$ cat src/rtl/reflet_irq_conditioner_pkg.sv
// Shared constants for the reflet IRQ conditioner: line count, mode encodings, ack index width.
package reflet_irq_conditioner_pkg;

    localparam int unsigned IRQ_LINES = 4;
    localparam int unsigned ACK_ID_W  = 2;

    localparam logic IRQ_MODE_LEVEL = 1'b0;
    localparam logic IRQ_MODE_EDGE  = 1'b1;

endpackage

$ cat src/rtl/reflet_irq_sync.sv
// Parameterized-width, parameterized-depth flop chain with synchronous active-high reset.
module reflet_irq_sync #(
    parameter int unsigned width = 4,
    parameter int unsigned depth = 2
) (
    input  logic             clk,
    input  logic             reset,
    input  logic [width-1:0] din,
    output logic [width-1:0] dout
);

    logic [width-1:0] chain_q [depth];
    logic [width-1:0] chain_d [depth];

    always_comb begin
        chain_d[0] = din;
        for (int unsigned i = 1; i < depth; i++) begin
            chain_d[i] = chain_q[i-1];
        end
    end

    always_ff @(posedge clk) begin
        if (reset) begin
            for (int unsigned i = 0; i < depth; i++) begin
                chain_q[i] <= '0;
            end
        end else begin
            chain_q <= chain_d;
        end
    end

    assign dout = chain_q[depth-1];

endmodule

$ cat src/rtl/reflet_irq_conditioner.sv
// Conditions raw peripheral IRQ lines into per-line level/edge requests for reflet_interrupt.
// Define REFLET_IRQ_SYNC_EN to pass irq_raw through a sync_stages-deep synchronizer.
module reflet_irq_conditioner
    import reflet_irq_conditioner_pkg::*;
#(
    parameter int unsigned nb_lines    = IRQ_LINES,
    parameter int unsigned sync_stages = 2
) (
    input  logic                clk,
    input  logic                reset,
    input  logic [nb_lines-1:0] irq_raw,
    input  logic                cfg_we,
    input  logic [nb_lines-1:0] cfg_mode,
    input  logic                ack_valid,
    input  logic [ACK_ID_W-1:0] ack_id,
    output logic [nb_lines-1:0] ext_int,
    output logic [nb_lines-1:0] mode,
    output logic [nb_lines-1:0] overrun
);

`ifdef REFLET_IRQ_SYNC_EN
    localparam int unsigned SYNC_DEPTH = sync_stages;
`else
    localparam int unsigned SYNC_DEPTH = 1;
`endif

    if (sync_stages < 2) begin : g_bad_sync_stages
        $error("reflet_irq_conditioner: sync_stages must be >= 2");
    end
    if (nb_lines != IRQ_LINES) begin : g_bad_nb_lines
        $error("reflet_irq_conditioner: nb_lines must match reflet_interrupt.ext_int");
    end

    logic [nb_lines-1:0] sync_s;
    logic [nb_lines-1:0] s_prev_q, s_prev_d;
    logic [nb_lines-1:0] pend_q, pend_d;
    logic [nb_lines-1:0] mode_q, mode_d;
    logic [nb_lines-1:0] overrun_q, overrun_d;
    logic [nb_lines-1:0] rise_c, set_c, clr_c, chg_c, ovr_c;

    reflet_irq_sync #(
        .width (nb_lines),
        .depth (SYNC_DEPTH)
    ) u_sync (
        .clk   (clk),
        .reset (reset),
        .din   (irq_raw),
        .dout  (sync_s)
    );

    // Per-line set/clear terms: level lines track s, edge lines latch rises until acked.
    for (genvar g = 0; g < nb_lines; g++) begin : g_line
        logic ack_hit;
        assign ack_hit  = ack_valid && (ack_id == ACK_ID_W'(g));
        assign rise_c[g] = sync_s[g] & ~s_prev_q[g];
        assign chg_c[g]  = cfg_we && (cfg_mode[g] != mode_q[g]);
        assign set_c[g]  = (mode_q[g] == IRQ_MODE_EDGE) ? rise_c[g] : sync_s[g];
        assign clr_c[g]  = (mode_q[g] == IRQ_MODE_EDGE) ? ack_hit : ~sync_s[g];
        assign ovr_c[g]  = (mode_q[g] == IRQ_MODE_EDGE) && rise_c[g] && pend_q[g] && !ack_hit;
    end

    always_comb begin
        s_prev_d  = sync_s;
        mode_d    = cfg_we ? cfg_mode : mode_q;
        overrun_d = cfg_we ? '0 : (overrun_q | ovr_c);
        pend_d    = pend_q;
        for (int unsigned i = 0; i < nb_lines; i++) begin
            if (chg_c[i]) begin
                pend_d[i] = 1'b0;
            end else if (set_c[i]) begin
                pend_d[i] = 1'b1;
            end else if (clr_c[i]) begin
                pend_d[i] = 1'b0;
            end
        end
    end

    always_ff @(posedge clk) begin
        if (reset) begin
            s_prev_q  <= '0;
            pend_q    <= '0;
            mode_q    <= '0;
            overrun_q <= '0;
        end else begin
            s_prev_q  <= s_prev_d;
            pend_q    <= pend_d;
            mode_q    <= mode_d;
            overrun_q <= overrun_d;
        end
    end

    assign ext_int = pend_q;
    assign mode    = mode_q;
    assign overrun = overrun_q;

endmodule

$ cat config.mk
export PLATFORM = asap7
export DESIGN_NAME = reflet_irq_conditioner
export DESIGN_NICKNAME = d
export VERILOG_FILES = /design/src/rtl/reflet_irq_conditioner_pkg.sv /design/src/rtl/reflet_irq_sync.sv /design/src/rtl/reflet_irq_conditioner.sv
export SDC_FILE = /design/constraint.sdc
export NUM_CORES = 1
export LEC_CHECK = 0
export CAP_MARGIN = 40
export CORE_UTILIZATION = 52
export CORNER = BC
export DETAILED_ROUTE_END_ITERATION = 7
export DONT_BUFFER_PORTS = 1
export GPL_TIMING_DRIVEN = 0
export PLACE_DENSITY = 0.76
export SYNTH_ARGS = -nofsm -noshare
export SYNTH_HDL_FRONTEND = slang
export SYNTH_SLANG_ARGS = --single-unit
$ cat constraint.sdc
# times in ps, capacitances in fF
create_clock -name clk -period 160 [get_ports clk]
set_input_delay 48 -clock clk [delete_from_list [all_inputs] [get_ports clk]]
set_output_delay 48 -clock clk [all_outputs]
set_load 1 [all_outputs]
==> impl_metrics.env, run 1 <==
export IMPL_status="finished, final reports clean"
export IMPL_synth_seq_cells=20
export IMPL_syn_area_um2=12.6
export IMPL_max_stage_delay_ps=49
export IMPL_seq_area_um2=5.83
export IMPL_holdWs_ps=10.6
export IMPL_hold_path_end="u_sync.dout[0]"
export IMPL_fmax_ghz=6.80
export IMPL_holdCritStartpoint="irq_raw[0]"
export IMPL_wl_um=192
export IMPL_worstMarginPinSlew_ps=42.9
export IMPL_htree_num_levels=1
export IMPL_stdcell_count=131
export IMPL_power_leakage_nw=7.79
export IMPL_ant_nets=0
export IMPL_worst_path_stages=1
export IMPL_viasPerCell=5.87
export IMPL_power_mw=0.340
export IMPL_cp_arrival_ps=99
export IMPL_vias=769
export IMPL_first_iter_violations=23
export IMPL_cts_tree="done"
export IMPL_hold_viol=0
export IMPL_dp_cells=127
export IMPL_min_path_type="input port to flip-flop"
export IMPL_cts_buffers=3
export IMPL_clk_pin_slew_ps=26
export IMPL_grt_use_m3_pct=9.75
export IMPL_r2r_worst_path_cells=3
export IMPL_synth_warnings=1
export IMPL_criticalPathCategory="flip-flop to output port"
export IMPL_fp_dieH_um=6.92
export IMPL_track_usage_pct=5.20
export IMPL_place_congestion=0.477
export IMPL_finClkSkew_ps=2.78
export IMPL_start_kind="flip-flop"
export IMPL_grt_max_degree=12
export IMPL_final_cell_mix="INVx1 (22), DFFHQNx1 (20), NAND2x1 (7), OA211x2 (7), NOR2x1 (6)"
export IMPL_hpwl_um=158
export IMPL_hold_depth=1
export IMPL_fill_cells=122
export IMPL_clockBufferDepth=2
export IMPL_coreArea_um2=22.3
export IMPL_r2r_start="mode[0]"
export IMPL_cts_sinks=20
export IMPL_syn_avg_cell_area_um2=0.135
export IMPL_use_m2_pct=10.2
export IMPL_first_global_vias=781
export IMPL_path_max_fanout=4
export IMPL_portBuffers=0
export IMPL_worst_path_buf_inv=1
export IMPL_drive_gt1_share_pct=28.9
export IMPL_synthCells=93
export IMPL_period_share_pct=91.9
export IMPL_clock_root_buffer="BUFx2"
export IMPL_final_core_util_pct=62.4
export IMPL_cp_top_family="flip-flops"
export IMPL_maxCapViolations=0
export IMPL_multi_input_area_um2=5.53
export IMPL_die_area_um2=47.9
export IMPL_rsz0062_at_grt="false"
export IMPL_cts_setup_buffers=0
export IMPL_setup_viol=0
export IMPL_area_delta_synth_final_pct=10.5
export IMPL_ctsResizeCount=0
export IMPL_drt_pass1_iterations=2
export IMPL_holdBufCountCts=0
export IMPL_n_antenna_cell=0
export IMPL_path_cells="INVx1"
export IMPL_route_detailed_drc=0
export IMPL_syn_nets=107
export IMPL_fin_setup_tns_ps=0
export IMPL_reg2reg_slack_ps=49
export IMPL_busiest_layer="M2"
export IMPL_p_per_area_mw_per_mm2=24400
export IMPL_critPathCaptureType="output port"
export IMPL_cp_required_ps=112
export IMPL_fp_dieW_um=6.92
export IMPL_seq_area_frac_synth_pct=46.3
export IMPL_relSlewSlack_pct=86.6
export IMPL_clock_latency_ps=34
export IMPL_m4_usage_pct=2.66
export IMPL_drv_slew=0
export IMPL_timing_rr_end="ext_int[0]"
export IMPL_final_common_cell="INVx1"
export IMPL_ioPinCount=26
export IMPL_fin_nets=112
export IMPL_cp_slowest_cell="DFFHQNx1"
export IMPL_rows=17
export IMPL_finalCriticalPeriod_ps=147
export IMPL_grt_overflow_total=0
export IMPL_yosysUniqueCellTypes=23
export IMPL_grt_pass1_wl_um=316
export IMPL_wl_per_cell_um=1.47
export IMPL_start_util_pct=56.5
export IMPL_peakVddDrop_mv=8.26
where the power goes:
part | switching [mW] | internal (mW)
Clock | 0.0588 | 0.0406
Combinational | 0.0182 | 0.0213
Sequential | 0.00637 | 0.195
cells in the mapped netlist, drive strengths merged:
| library cell | instances | area, µm² |
|---|---|---|
| OR5 | 1 | 0.117 |
| AO21 | 2 | 0.175 |
| AOI21 | 1 | 0.117 |
| AO31 | 1 | 0.233 |
| OR3 | 2 | 0.175 |
| AO22 | 2 | 0.262 |
| AND2 | 4 | 0.350 |
| XNOR2 | 4 | 0.642 |
| BUF | 2 | 0.219 |
| OA21 | 2 | 0.204 |
| OR2 | 2 | 0.262 |
| DFFHQN | 20 | 5.83 |
| INV | 23 | 1.02 |
| AOI221 | 2 | 0.408 |
| AND3 | 3 | 0.262 |
| NAND2 | 7 | 0.612 |
| NOR2 | 6 | 0.525 |
| OA31 | 1 | 0.219 |
| OAI22 | 1 | 0.146 |
| OA211 | 7 | 0.816 |
flip-flops by register name, indices dropped and copies added, names as in the netlist:
register and flops:
s_prev_q 4, u_sync.dout 4, mode 4, ext_int 4, overrun 4
stage by stage:
step / setup slack [ps] / instance area (µm²)
floorplan: 31.6 / 12.6
global placement: 28.4 / 13.6
detailed placement: 28.7 / 13.6
CTS: 12.7 / 13.9
global route: 7.99 / 13.9
finish: 13.0 / 13.9
worst max-delay path by stage:
stage	startpoint	to	slack [ps]
after floorplan	reset	overrun[2]	32
after global placement	reset	ext_int[1]	28
after detailed placement	reset	overrun[2]	29
after CTS	mode[0]	mode[0]	13
after global routing	mode[3]	mode[3]	8
final	mode[0]	mode[0]	13
area by class of cell:
class                           count  share of cell area [%]
Sequential cell                    20                    41.9
Multi-Input combinational cell     48                    39.7
Inverter                           23                    7.33
Tap cell                           34                    7.12
Clock buffer                        4                    2.41
Buffer                              2                    1.57
cells by family after synthesis:
| logic type | synth area share (%) |
|---|---|
| and+or+nand+nor | 18.3 |
| xor gates and xnor gates | 5.09 |
| AOI/OAI and AO/OA | 20.5 |
| buffers and inverters | 9.84 |
| DFF | 46.3 |
metal layers:
layer / routed length (µm) / up-vias / part of all wire [%]
M7: 0 / - / 0
M6: 0 / 0 / 0
M5: 17 / 0 / 8.9
M4: 22 / 25 / 11
M3: 86 / 47 / 45
M2: 65 / 393 / 34
M1: - / 304 / -
Power figures use the tool's default switching activity.
==> inputs of run 2 (changes only) <==
PLACE_DENSITY = 0.78   (was 0.76)
clock period = 130 ps   (was 160 ps; I/O delays follow)
==> run 2 against run 1 <==
Via count is 2.2% higher. The flow now finishes with violations (setup timing). Clock power barely moved. Global-route usage is 0.14 points higher. Die area stayed put. First-iteration DRC count shrank 65%. Sequential share of layout area decreased by 1.0 points. Critical endpoint is now mode[2]. Non-clock buffer count is 5 higher.
==> impl_metrics.env, run 2 (same netlist as run 1, synthesis figures left out) <==
export IMPL_status="complete, but fails checks"
export IMPL_violations="setup timing"
export IMPL_maxCapViolations=0
export IMPL_hpwl_um=155
export IMPL_grt_pass1_wl_um=328
export IMPL_track_usage_pct=5.33
export IMPL_coreArea_um2=22.3
export IMPL_worstMarginPinSlew_ps=44.1
export IMPL_drt_pass1_iterations=2
export IMPL_switching_share_pct=24.8
export IMPL_p_per_area_mw_per_mm2=28100
export IMPL_grt_overflow_total=0
export IMPL_fin_setup_tns_ps=-0.601
export IMPL_fmax_ghz=7.66
export IMPL_start_kind="flip-flop"
export IMPL_min_path_type="input port to flip-flop"
export IMPL_wl_um=201
export IMPL_area_delta_synth_final_pct=13.3
export IMPL_stdcell_count=135
export IMPL_final_setup_worst_slack_ps=-0.601
export IMPL_path_cells="INVx2"
export IMPL_p_int_mw=0.302
export IMPL_path_max_fanout=3
export IMPL_clk_pin_slew_ps=23
export IMPL_vias=786
export IMPL_critPathCaptureType="output port"
export IMPL_clockBufferDepth=2
export IMPL_n_antenna_cell=0
export IMPL_grt_max_degree=11
export IMPL_fp_dieH_um=6.92
export IMPL_final_core_util_pct=64.0
export IMPL_htree_num_levels=1
export IMPL_pwr_share_comb_pct=13.9
export IMPL_ioPinCount=26
export IMPL_rsz0062_at_grt="true"
export IMPL_net_switching_power_mw=0.0997
export IMPL_hold_viol=0
export IMPL_cp_slowest_cell="DFFHQNx1"
export IMPL_max_stage_delay_ps=46
export IMPL_ant_nets=0
export IMPL_cp_required_ps=91
export IMPL_busiest_layer="M2"
export IMPL_finClkSkew_ps=2.01
export IMPL_drive_gt1_share_pct=33.7
export IMPL_cts_buffers=3
export IMPL_relSlewSlack_pct=86.2
export IMPL_setup_viol=1
export IMPL_cts_sinks=20
export IMPL_first_iter_violations=8
export IMPL_peakVddDrop_mv=8.85
export IMPL_criticalPathCategory="flip-flop to output port"
export IMPL_power_mw=0.402
export IMPL_power_leakage_nw=8.25
export IMPL_final_cell_mix="INVx1 (20), DFFHQNx1 (20), NAND2x1 (7), OA211x2 (7), NOR2x1 (6)"
export IMPL_worst_path_buf_inv=1
export IMPL_place_congestion=0.477
export IMPL_rows=17
export IMPL_fp_dieW_um=6.92
export IMPL_clock_root_buffer="BUFx2"
export IMPL_grt_use_m3_pct=10.1
export IMPL_portBuffers=0
export IMPL_m4_usage_pct=3.00
export IMPL_seqPwrFrac_pct=61.3
export IMPL_drv_slew=0
export IMPL_pwr_share_clk_pct=24.8
export IMPL_period_share_pct=100
export IMPL_use_m2_pct=10.5
export IMPL_finalCriticalPeriod_ps=131
export IMPL_fin_nets=117
export IMPL_viasPerCell=5.82
export IMPL_holdBufCountCts=0
export IMPL_cts_tree="done"
export IMPL_first_global_vias=759
export IMPL_start_util_pct=56.5
export IMPL_pre_cts_slack_ps=7.60
export IMPL_wl_per_cell_um=1.49
export IMPL_cp_arrival_ps=92
export IMPL_route_detailed_drc=0
export IMPL_cp_top_family="flip-flops"
export IMPL_die_area_um2=47.9
export IMPL_clock_latency_ps=33
export IMPL_dp_cells=127
## run 2: path summary, 6_finish.rpt
| check | cells past startpoint | slack, ps | endpoint | from |
|---|---|---|---|---|
| max | 1 | -0.6 | mode[2] | mode[2] |
| min | 1 | 3 | u_sync.dout[3] | irq_raw[3] |
| max reg2reg | 4 | 12 | ext_int[1] | mode[1] |
| min reg2reg | 1 | 36 | overrun[2] | overrun[2] |
## run 2: layout make-up
cell class	count	area, µm²
buffer	2	0.219
clock buffer	3	0.219
fill	136	8.03
inverter	23	1.05
multi-input combinational	48	5.53
sequential	20	5.83
tap	34	0.991
timing repair buffer	5	0.437
## run 2: timing repair
| action | CTS | global route |
|---|---|---|
| resized for setup | 1 | 1 |
| setup buffers | 3 | 2 |
| endpoints found under the hold margin | 0 | 0 |
| endpoints found under the setup margin | 4 | 3 |
## run 2: metal layers
metal	vias to the layer above	wire, µm
M6	0	0
M3	49	90
M2	407	70
M7	-	0
M5	0	15
M1	313	-
M4	17	23
## run 2: through the flow
| stage | area, µm² | hold WS [ps] |
|---|---|---|
| after floorplan | 12.6 | 34.3 |
| after global placement | 13.6 | 35.3 |
| after detailed placement | 13.6 | 35.3 |
| after CTS | 14.1 | 2.74 |
| after global routing | 14.3 | 1.29 |
| final | 14.3 | 2.80 |
## run 2: power groups by stage
stage / clock network (mW) / registers (mW) / logic (mW)
2_1_floorplan: 0 / 0.256 / 0.0452
3_3_place_gp: 0 / 0.256 / 0.0482
3_5_place_dp: 0 / 0.256 / 0.0488
4_1_cts: 0.101 / 0.246 / 0.0542
5_1_grt: 0.107 / 0.247 / 0.0586
6_report: 0.0996 / 0.246 / 0.0559
==> inputs of run 3 (changes only) <==
CELL_PAD_IN_SITES_DETAIL_PLACEMENT = 0   (was unset)
CELL_PAD_IN_SITES_GLOBAL_PLACEMENT = 2   (was unset)
CORE_ASPECT_RATIO = 0.5   (was unset)
CORE_UTILIZATION = 34   (was 52)
PLACE_DENSITY = 0.8   (was 0.78)
==> run 3 against run 2 <==
The flow now finishes without violations. Global-route usage down 1.4 points. Non-clock buffer count unchanged. Cell count down 3.0%. Combinational power about the same. Maximum frequency up 2.7%. Wire length down 0.50%. Cell area down 0.82%. Hold slack worse by 0.25 ps. Sequential cell count unchanged. Register-to-register slack about the same. Sequential power about the same.
==> impl_metrics.env, run 3 (same netlist as run 1, synthesis figures left out) <==
export IMPL_grt_pass1_wl_um=338
export IMPL_setup_viol=0
export IMPL_timing_rr_end="ext_int[1]"
export IMPL_fin_nets=117
export IMPL_portBuffers=0
export IMPL_cp_arrival_ps=88
export IMPL_final_setup_worst_slack_ps=2.86
export IMPL_hold_path_end="u_sync.dout[2]"
export IMPL_hold_depth=1
export IMPL_worstMarginPinSlew_ps=45.9
export IMPL_wl_per_cell_um=1.53
export IMPL_place_congestion=0.512
export IMPL_final_area_um2=14.2
export IMPL_peakVddDrop_mv=4.53
export IMPL_clk_pin_slew_ps=24
export IMPL_ioPinCount=26
export IMPL_cts_tree="done"
export IMPL_maxCapViolations=0
export IMPL_path_cells="INVx2"
export IMPL_multi_input_area_um2=5.53
export IMPL_fp_dieH_um=6.30
export IMPL_status="finished, final reports clean"
export IMPL_p_int_mw=0.302
export IMPL_fmax_ghz=7.87
export IMPL_cp_required_ps=91
export IMPL_pwr_share_comb_pct=13.9
export IMPL_htree_num_levels=1
export IMPL_hold_viol=0
export IMPL_finClkSkew_ps=0.247
export IMPL_finalCriticalPeriod_ps=127
export IMPL_drt_pass1_iterations=2
export IMPL_viasPerCell=5.88
export IMPL_seqPwrFrac_pct=61.1
export IMPL_cts_buffers=3
export IMPL_net_switching_power_mw=0.101
export IMPL_first_global_vias=770
export IMPL_clock_latency_ps=33
export IMPL_cts_sinks=20
export IMPL_grt_overflow_total=0
export IMPL_placedInstanceArea_um2=13.5
export IMPL_pwr_share_clk_pct=25.0
export IMPL_path_max_fanout=3
export IMPL_fp_dieW_um=10.6
export IMPL_n_antenna_cell=0
export IMPL_criticalPathCategory="flip-flop to output port"
export IMPL_min_path_type="input port to flip-flop"
export IMPL_pre_cts_slack_ps=5.67
export IMPL_area_delta_synth_final_pct=12.4
export IMPL_holdCritStartpoint="irq_raw[2]"
export IMPL_p_per_area_mw_per_mm2=28400
export IMPL_final_cell_mix="INVx1 (20), DFFHQNx1 (20), NAND2x1 (7), OA211x2 (7), NOR2x1 (6)"
export IMPL_clock_root_buffer="BUFx2"
export IMPL_critPathCaptureType="output port"
export IMPL_first_iter_violations=11
export IMPL_wl_um=200
export IMPL_coreArea_um2=34.6
export IMPL_seq_area_um2=5.83
export IMPL_rows=15
export IMPL_route_detailed_drc=0
export IMPL_switching_share_pct=25.0
export IMPL_period_share_pct=97.8
export IMPL_track_usage_pct=3.95
export IMPL_reg2reg_slack_ps=13
export IMPL_power_leakage_nw=8.25
export IMPL_die_area_um2=66.9
export IMPL_grt_max_degree=11
export IMPL_r2r_start="mode[1]"
export IMPL_fin_setup_tns_ps=0
export IMPL_fill_cells=187
export IMPL_relSlewSlack_pct=85.7
export IMPL_clockBufferDepth=2
export IMPL_rsz0062_at_grt="true"
export IMPL_r2r_worst_path_cells=4
export IMPL_hpwl_um=160
export IMPL_vias=770
export IMPL_cp_top_family="flip-flops"
export IMPL_cp_slowest_cell="DFFHQNx1"
export IMPL_holdBufCountCts=0
export IMPL_critPathLaunch="mode[2]"
export IMPL_max_stage_delay_ps=43
export IMPL_ant_nets=0
export IMPL_start_kind="flip-flop"
export IMPL_start_util_pct=36.5
export IMPL_final_core_util_pct=41.0
export IMPL_worst_path_buf_inv=1
export IMPL_drive_gt1_share_pct=33.7
export IMPL_drv_slew=0
## run 3: metal layers
metal / track usage (%) / routed length, µm / vias up
M1: - / - / 313
M2: 8.30 / 83 / 397
M3: 6.87 / 79 / 42
M4: 2.20 / 17 / 18
M5: 2.22 / 21 / 0
M6: 0 / 0 / 0
M7: 0 / 0 / -
## run 3: cell type report
| cell class | count | area share (%) |
|---|---|---|
| Clock buffer | 3 | 1.54 |
| Buffer | 2 | 1.54 |
| Inverter | 23 | 7.42 |
| Tap cell | 30 | 6.18 |
| Timing Repair Buffer | 5 | 3.09 |
| Sequential cell | 20 | 41.2 |
| Multi-Input combinational cell | 48 | 39.0 |
## run 3: worst max path at each step
| stage | endpoint | slack, ps | depth (start not counted) |
|---|---|---|---|
| final | mode[2] | 3 | 1 |
| after global routing | mode[3] | -1 | 1 |
| after CTS | mode[2] | 1 | 1 |
| after detailed placement | ext_int[1] | 6 | 3 |
| after global placement | ext_int[1] | 6 | 3 |
| after floorplan | overrun[2] | 11 | 4 |
## run 3: what timing repair did
action	CTS	global route
gates cloned	0	0
setup endpoints to repair	4	4
resized for setup	0	2
setup buffers	4	1
## run 3: power groups by stage
stage                     Combinational (mW)  Clock (mW)  Sequential (mW)
after floorplan                       0.0452           0            0.256
after global placement                0.0488           0            0.256
after detailed placement              0.0489           0            0.256
after CTS                             0.0555       0.101            0.246
after global routing                  0.0588       0.107            0.247
final                                 0.0560       0.101            0.246
## run 3: per-stage QoR
step                power (mW)  hold slack, ps  std cells
finish                   0.403            2.55        131
global route             0.412            1.06        131
CTS                      0.403            2.50        130
detailed placement       0.305            35.7        123
global placement         0.305            35.4        123
floorplan                0.301            34.3         93
